File: src/rtl/mi_loader.sv
// mi_loader: boot-time owner of the instruction memory port. Receives a
// byte-streamed program (count byte, then words MSB first), writes it from
// address 0 upward, then hands the port to the fetch path and raises cpu_run.
module mi_loader #(
   parameter int unsigned ADDR_W = 5,
   parameter int unsigned DATA_W = 32
) (
   input  logic              clk,
   input  logic              rst_n,
   input  logic [7:0]        rx_data,
   input  logic              rx_valid,
   output logic              rx_ready,
   input  logic              reload,
   input  logic [31:0]       cpu_addr,
   output logic [DATA_W-1:0] cpu_instr,
   output logic              cpu_run,
   output logic [ADDR_W-1:0] mem_addr,
   output logic              mem_we,
   output logic [DATA_W-1:0] mem_wdata,
   input  logic [DATA_W-1:0] mem_rdata,
   output logic              busy,
   output logic              err
);

   localparam int unsigned DEPTH = 2 ** ADDR_W;
   localparam int unsigned BYTES = DATA_W / 8;
   // One extra bit so the count N=DEPTH and the post-increment address fit.
   localparam int unsigned CNT_W = ADDR_W + 1;
   localparam int unsigned BC_W  = $clog2(BYTES + 1);

   typedef enum logic [2:0] {
      S_COUNT,
      S_BYTE,
      S_WRITE,
      S_RUN,
      S_ERR
   } state_t;

   state_t            state, state_n;
   logic [CNT_W-1:0]  waddr;
   logic [CNT_W-1:0]  words_left;
   logic [BC_W-1:0]   byte_cnt;
   logic [DATA_W-1:0] shift;

   logic take;
   logic n_zero;
   logic n_big;
   logic last_byte;

   assign take      = rx_valid && rx_ready;
   assign n_zero    = (rx_data == 8'd0);
   assign n_big     = (32'(rx_data) > DEPTH);
   assign last_byte = (byte_cnt == BC_W'(BYTES - 1));

   // State register.
   always_ff @(posedge clk or negedge rst_n) begin
      if (!rst_n) state <= S_COUNT;
      else        state <= state_n;
   end

   // Load datapath: word counter, write address, byte counter, shifter.
   always_ff @(posedge clk or negedge rst_n) begin
      if (!rst_n) begin
         waddr      <= '0;
         words_left <= '0;
         byte_cnt   <= '0;
         shift      <= '0;
      end else if (reload) begin
         waddr      <= '0;
         words_left <= '0;
         byte_cnt   <= '0;
         shift      <= '0;
      end else begin
         case (state)
            S_COUNT: begin
               if (take && !n_zero && !n_big) begin
                  words_left <= CNT_W'(rx_data);
                  waddr      <= '0;
                  byte_cnt   <= '0;
               end
            end
            S_BYTE: begin
               if (take) begin
                  // Drop the oldest byte, append the new one at the LSB end.
                  shift    <= DATA_W'({shift, rx_data});
                  byte_cnt <= byte_cnt + BC_W'(1);
               end
            end
            S_WRITE: begin
               waddr      <= waddr + CNT_W'(1);
               words_left <= words_left - CNT_W'(1);
               byte_cnt   <= '0;
            end
            default: ;
         endcase
      end
   end

   // Next-state decode and state-derived outputs.
   always_comb begin
      state_n   = state;
      rx_ready  = 1'b0;
      busy      = 1'b0;
      err       = 1'b0;
      cpu_run   = 1'b0;
      cpu_instr = '0;
      mem_we    = 1'b0;
      mem_addr  = waddr[ADDR_W-1:0];
      mem_wdata = '0;

      case (state)
         S_COUNT: begin
            rx_ready = 1'b1;
            busy     = 1'b1;
            if (take) begin
               if (n_zero)     state_n = S_RUN;
               else if (n_big) state_n = S_ERR;
               else            state_n = S_BYTE;
            end
         end
         S_BYTE: begin
            rx_ready = 1'b1;
            busy     = 1'b1;
            if (take && last_byte) state_n = S_WRITE;
         end
         S_WRITE: begin
            busy      = 1'b1;
            mem_we    = 1'b1;
            mem_wdata = shift;
            if (words_left == CNT_W'(1)) state_n = S_RUN;
            else                         state_n = S_BYTE;
         end
         S_RUN: begin
            cpu_run  = 1'b1;
            mem_addr = cpu_addr[ADDR_W-1:0];
            if ((cpu_addr >> ADDR_W) == '0) cpu_instr = mem_rdata;
         end
         S_ERR: begin
            err = 1'b1;
         end
         default: state_n = S_COUNT;
      endcase

      // Reload wins over every transition; an S_WRITE strobe above still fires.
      if (reload) state_n = S_COUNT;
   end

endmodule

File: config.mk
export PLATFORM = ihp-sg13g2
export DESIGN_NAME = mi_loader
export DESIGN_NICKNAME = d
export VERILOG_FILES = /design/src/rtl/mi_loader.sv
export SDC_FILE = /design/constraint.sdc
export NUM_CORES = 1
export LEC_CHECK = 0
export BUFFER_PORTS_ARGS = -buffer_cell sg13g2_buf_4
export CORE_MARGIN = 22
export CORE_UTILIZATION = 49
export DETAILED_ROUTE_END_ITERATION = 8
export PLACE_DENSITY_LB_ADDON = 0.2
export RECOVER_POWER = 50
export SLEW_MARGIN = 20
export SYNTH_ARGS = -nofsm -noshare
export SYNTH_HDL_FRONTEND = slang
export SYNTH_SLANG_ARGS = --single-unit
File: constraint.sdc
create_clock -name clk -period 1.55 [get_ports clk]
set_input_delay 0.155 -clock clk [delete_from_list [all_inputs] [get_ports clk]]
set_output_delay 0.155 -clock clk [all_outputs]
set_load 0.01 [all_outputs]
; ---- Word level (Yosys, flattened, before mapping)
; Cells that the tools add are included.
[op_classes]
magnitude_cmp = 1
mux = 29
n_addsub = 3
n_reduce_logical = 20
eq_ne = 11
[ops]
columns = cell, count
row1 = $mux 32, 6
row2 = $logic_not 32->1, 1
row3 = $mux 3, 8
row4 = $mux 6, 4
row5 = $pmux 6 s2, 2
row6 = $ne 3x3->1 const B, 4
row7 = $pmux 3 s4, 1
row8 = $eq 3x2->1 const B, 3
row9 = $pmux 3 s3, 1
row10 = $gt 8x6->1 const B, 1
row11 = $logic_not 8->1, 1
row12 = $add 6x1->6 const B, 1
row13 = $eq 6x1->1 const B, 1
row14 = $reduce_and 3->1, 2
row15 = $sub 6x1->6 const B, 1
row16 = $mux 1, 5
row17 = $mux 5, 1
row18 = $logic_and 1x1->1, 4
row19 = $reduce_and 2->1, 2
row20 = $reduce_bool 2->1, 2
row21 = $reduce_bool 4->1, 1
row22 = $reduce_or 2->1, 2
row23 = $add 3x1->3 const B, 1
row24 = $eq 3x1->1 const B, 1
row25 = 7 further kinds, 8
[word_totals]
in_bits = 76
out_inout_bits = 74
word_cells = 69
ff_bits = 50

; ---- Logic depth before layout (Yosys ltp)
[logic_depth]
ltp_word = 9
ltp_mapped = 8
depth_no_buf = 6

; ---- Worst setup path before layout
; Ideal clock, no wire load.
[synth_path]
path_type = register to output
start = register state[1]
end = output port cpu_instr[10]
path_stages_with_launch = 9
path_buffers = 3
t_arrival_ns = 1.017
path_slack_ns = 0.378
required_ns = 1.395
path_cell_list = dfrbpq_1 buf_8 nand3b_1 buf_1 nor4_1 nand3_1 nor2_2 buf_2 and2_1
[synth_between]
elab_chain_len = 2
[synth_rtl]
columns = item, line
row1 = start: declaration, 39  ; state_t state, state_n;
row2 = start signal: assignment, 58  ; else state <= state_n;
row3 = $eq 3x2->1, 111  ; case (state)
row4 = $mux 32, 111
row5 = end: declaration, 15  ; output logic [DATA_W-1:0] cpu_instr,
; No other way between the ends.

; ---- Worst setup path in the final report
[layout_path]
start = register state[1]
end = output port cpu_instr[27]
; The elaborated chain is that of the path after synthesis.

==> impl_metrics.py <==
metrics = {
    "sta": {
        "worst_slew_pin_slew_ns": 0.267,
        "finalSetupViolations": 0,
        "finalHoldViolCount": 0,
        "drv_fanout": 0,
        "slew_viol_final": 0,
        "finalClockSkew_ns": 0.00681,
        "min_period_ns": 1.46,
        "min_period_over_period_pct": 94.1,
        "rsz0062_at_grt": "yes",
        "maxSlewHeadroom_pct": 89.4,
        "max_freq_mhz": 686,
        "hold-worst-slack_ns": 0.0993,
    },
    "clock_tree": {
        "cts_made_buffers": 9,
        "insertion_delay_ns": 0.23,
        "cts_tree": "built",
        "htree_levels": 3,
        "clock_path_buffers": 2,
        "cts_sinks": 49,
        "cts_hold_buffers": 0,
        "clkTransAtPathRegs_ns": 0.05,
        "cts_root_buffer": "buf_4",
    },
    "drt": {
        "initialDrtViolationCount": 203,
        "drt_wl_total_mm": 16.1,
        "metal2_length_mm": 8.01,
        "wl_metal3_mm": 7.53,
        "dr_wl_metal4_microns": 543,
        "firstDrtPassIters": 4,
        "route.detailed.wl_per_inst_microns": 28.3,
        "via_per_inst": 5.77,
        "antenna_left": 0,
        "drc_errors": 0,
        "vias": 3279,
    },
    "global_routing": {
        "grt_use_metal3_pct": 15.7,
        "metal4_usage_pct": 0.170,
        "top_usage_layer": "Metal2",
        "grt_pass1_wl_mm": 24.2,
        "gr-usage-metal2_pct": 24.9,
        "grt_start_max_net_pins": 9,
        "grt_usage_pct": 9.92,
        "grt_overflow": 0,
        "grt_pass1_vias": 3331,
        "antenna_found_initial": 0,
    },
    "finish": {
        "nFillCells": 493,
        "nets": 639,
        "regArea_sq_um": 2410,
        "layout.cells.non_filler": 568,
        "multi_input_area_sq_um": 2600,
        "layout-drive-gt1-share_pct": 30.5,
        "antenna_cells": 0,
        "area_delta_synth_final_pct": 49.3,
    },
    "floorplan": {
        "initial_core_util_pct": 50.3,
        "die-area_sq_um": 22000,
        "rows": 27,
        "core_region_area_sq_um": 10600,
        "die_w_microns": 148,
        "io_pins": 150,
        "die_height_microns": 148,
        "taps": 0,
    },
    "setup_path": {
        "start_kind": "register",
        "end_kind": "output port",
        "startpoint": "state[1]",
        "reg2reg_from": "state[2]",
        "cp_max_fo": 8,
        "arrival_ns": 1.30,
        "r2r_setup_slack_ns": 0.12,
        "worstReg2RegEnd": "shift[26]",
        "worstPathRequired_ns": 1.39,
        "r2r_cells": 8,
        "criticalPathCategory": "register to output port",
    },
    "place": {
        "place_hpwl_mm": 13.6,
        "dp_cells": 543,
        "place_congestion": 0.629,
        "portBuffers": 149,
    },
    "power_and_ir_drop": {
        "leakage_nw": 233,
        "vdd_drop_max_v": 0.00240,
        "total_power_w": 0.00248,
        "power_density_nw_per_um2": 311,
    },
    "logic_synthesis": {
        "ys_warn_count": 1,
        "ys_types": 30,
        "post_synth_inst_count": 375,
        "ys_seq_elements": 49,
        "syn_area_per_cell_sq_um": 14.2,
        "ys_seq_area_share_pct": 44.9,
        "syn-num-nets": 451,
        "syn_area_sq_um": 5340,
    },
    "flow_run": {
        "maxCapViolCount": 0,
    },
    "hold_path": {
        "worstHoldPathType": "primary input to register",
        "worstHoldEndpoint": "shift[1]",
        "holdPathStages": 3,
        "min_from": "rx_data[1]",
    },
    "outcome": {
        "status": "complete, no violations",
    },
}
-- cell usage after synthesis --
| cell type | instances | share of area, % |
|---|---|---|
| a21o_1 | 5 | 1.2 |
| a21oi_1 | 33 | 5.6 |
| a221oi_1 | 5 | 1.4 |
| a22oi_1 | 20 | 4.1 |
| and2_1 | 68 | 12 |
| and4_1 | 1 | 0.27 |
| and4_2 | 1 | 0.31 |
| buf_1 | 17 | 2.3 |
| buf_2 | 6 | 1.0 |
| buf_8 | 1 | 0.44 |
| dfrbpq_1 | 49 | 45 |
| inv_1 | 28 | 2.9 |
| mux2_1 | 4 | 1.4 |
| nand2_1 | 48 | 6.5 |
| nand2b_1 | 3 | 0.51 |
| nand2b_2 | 1 | 0.27 |
| nand3_1 | 12 | 2.0 |
| nand3b_1 | 2 | 0.48 |
| nand4_1 | 8 | 1.6 |
| nor2_1 | 13 | 1.8 |
| nor2_2 | 4 | 0.82 |
| nor2b_1 | 7 | 1.2 |
| nor3_1 | 7 | 1.2 |
| nor4_1 | 12 | 2.4 |
| nor4_2 | 1 | 0.41 |
| o21ai_1 | 14 | 2.4 |
| or2_1 | 2 | 0.34 |
| or3_1 | 1 | 0.24 |
| or3_2 | 1 | 0.27 |
| or4_1 | 1 | 0.27 |
-- critical path: stages (launching register included) --
cell and delay [ns]:
dfrbpq_2 0.21, nand3b_1 0.15, nor4_2 0.12, nand3_1 0.13, nor2_2 0.09, buf_8 0.10
buf_8 0.08, and2_1 0.11, buf_8 0.08
-- cell type report --
type	count	area share, %
flip-flops and latches	49	30.2
inverters	28	1.91
clock inverters	7	0.477
repair buffers	201	33.2
multi-input cells	274	32.6
clock buffers	9	1.64
-- metrics by stage --
stage,utilization (%),setup TNS [ns],area (sq um),setup WS [ns]
after CTS,74.3,0,7900,0.0120
after global routing,75.1,-0.404,7980,-0.0246
final,75.1,0,7980,0.0922
after global placement,71.9,0,7640,0.217
after floorplan,-,0,5340,0.378
after detailed placement,71.9,0,7640,0.156
-- state kept, by name, indices dropped and copies added (netlist names) --
name        cells
words_left      6
waddr           5
state           3
byte_cnt        3
shift          32
-- where the power goes --
part	internal (W)	switching, W
Clock	0.000228	0.000287
Combinational	0.000131	0.000105
Sequential	0.00172	0.0000104
-- metal layers --
metal,vias up,part of all wire (%)
Metal5,-,0.0062
Metal4,2,3.4
Metal3,88,47
Metal2,1493,50
Metal1,1696,-
-- cells in the final DEF, fill, tap and decap left out, types with 7 or more instances in the layout --
master,synthesis,final
nand3_1,12,12
dfrbpq_1,49,46
buf_1,17,49
nand2_1,48,48
and2_1,68,66
a22oi_1,20,20
nor4_1,12,11
o21ai_1,14,14
nor2b_1,7,7
buf_8,1,12
inv_1,28,35
nand4_1,8,8
nor2_1,13,13
nor3_1,7,7
buf_4,0,143
a21oi_1,33,33
-- cells by family (layout without fill, tap and decap cells) --
family	Yosys count	in the layout	share of synthesized area [%]
and+or+nand+nor	193	193	32.5
DFF	49	49	44.9
AOI/OAI and AO/OA	77	77	14.6
buffers and inverters	52	245	6.62
muxes	4	4	1.36
-- how the worst max path moves through the flow --
stage / to / slack (ns) / depth (start not counted)
floorplan: cpu_instr[10] / 0.38 / 8
global placement: cpu_instr[11] / 0.22 / 7
detailed placement: cpu_instr[4] / 0.16 / 7
CTS: cpu_instr[28] / 0.01 / 8
global route: cpu_instr[6] / -0.02 / 8
finish: cpu_instr[27] / 0.09 / 8
-- repair_timing --
item	in CTS	in global routing
endpoints found under the setup margin	29	59
gates resized for setup	8	13
pin swaps	3	8
setup buffers	5	4
Note: power is estimated with default switching activity, not from simulation.
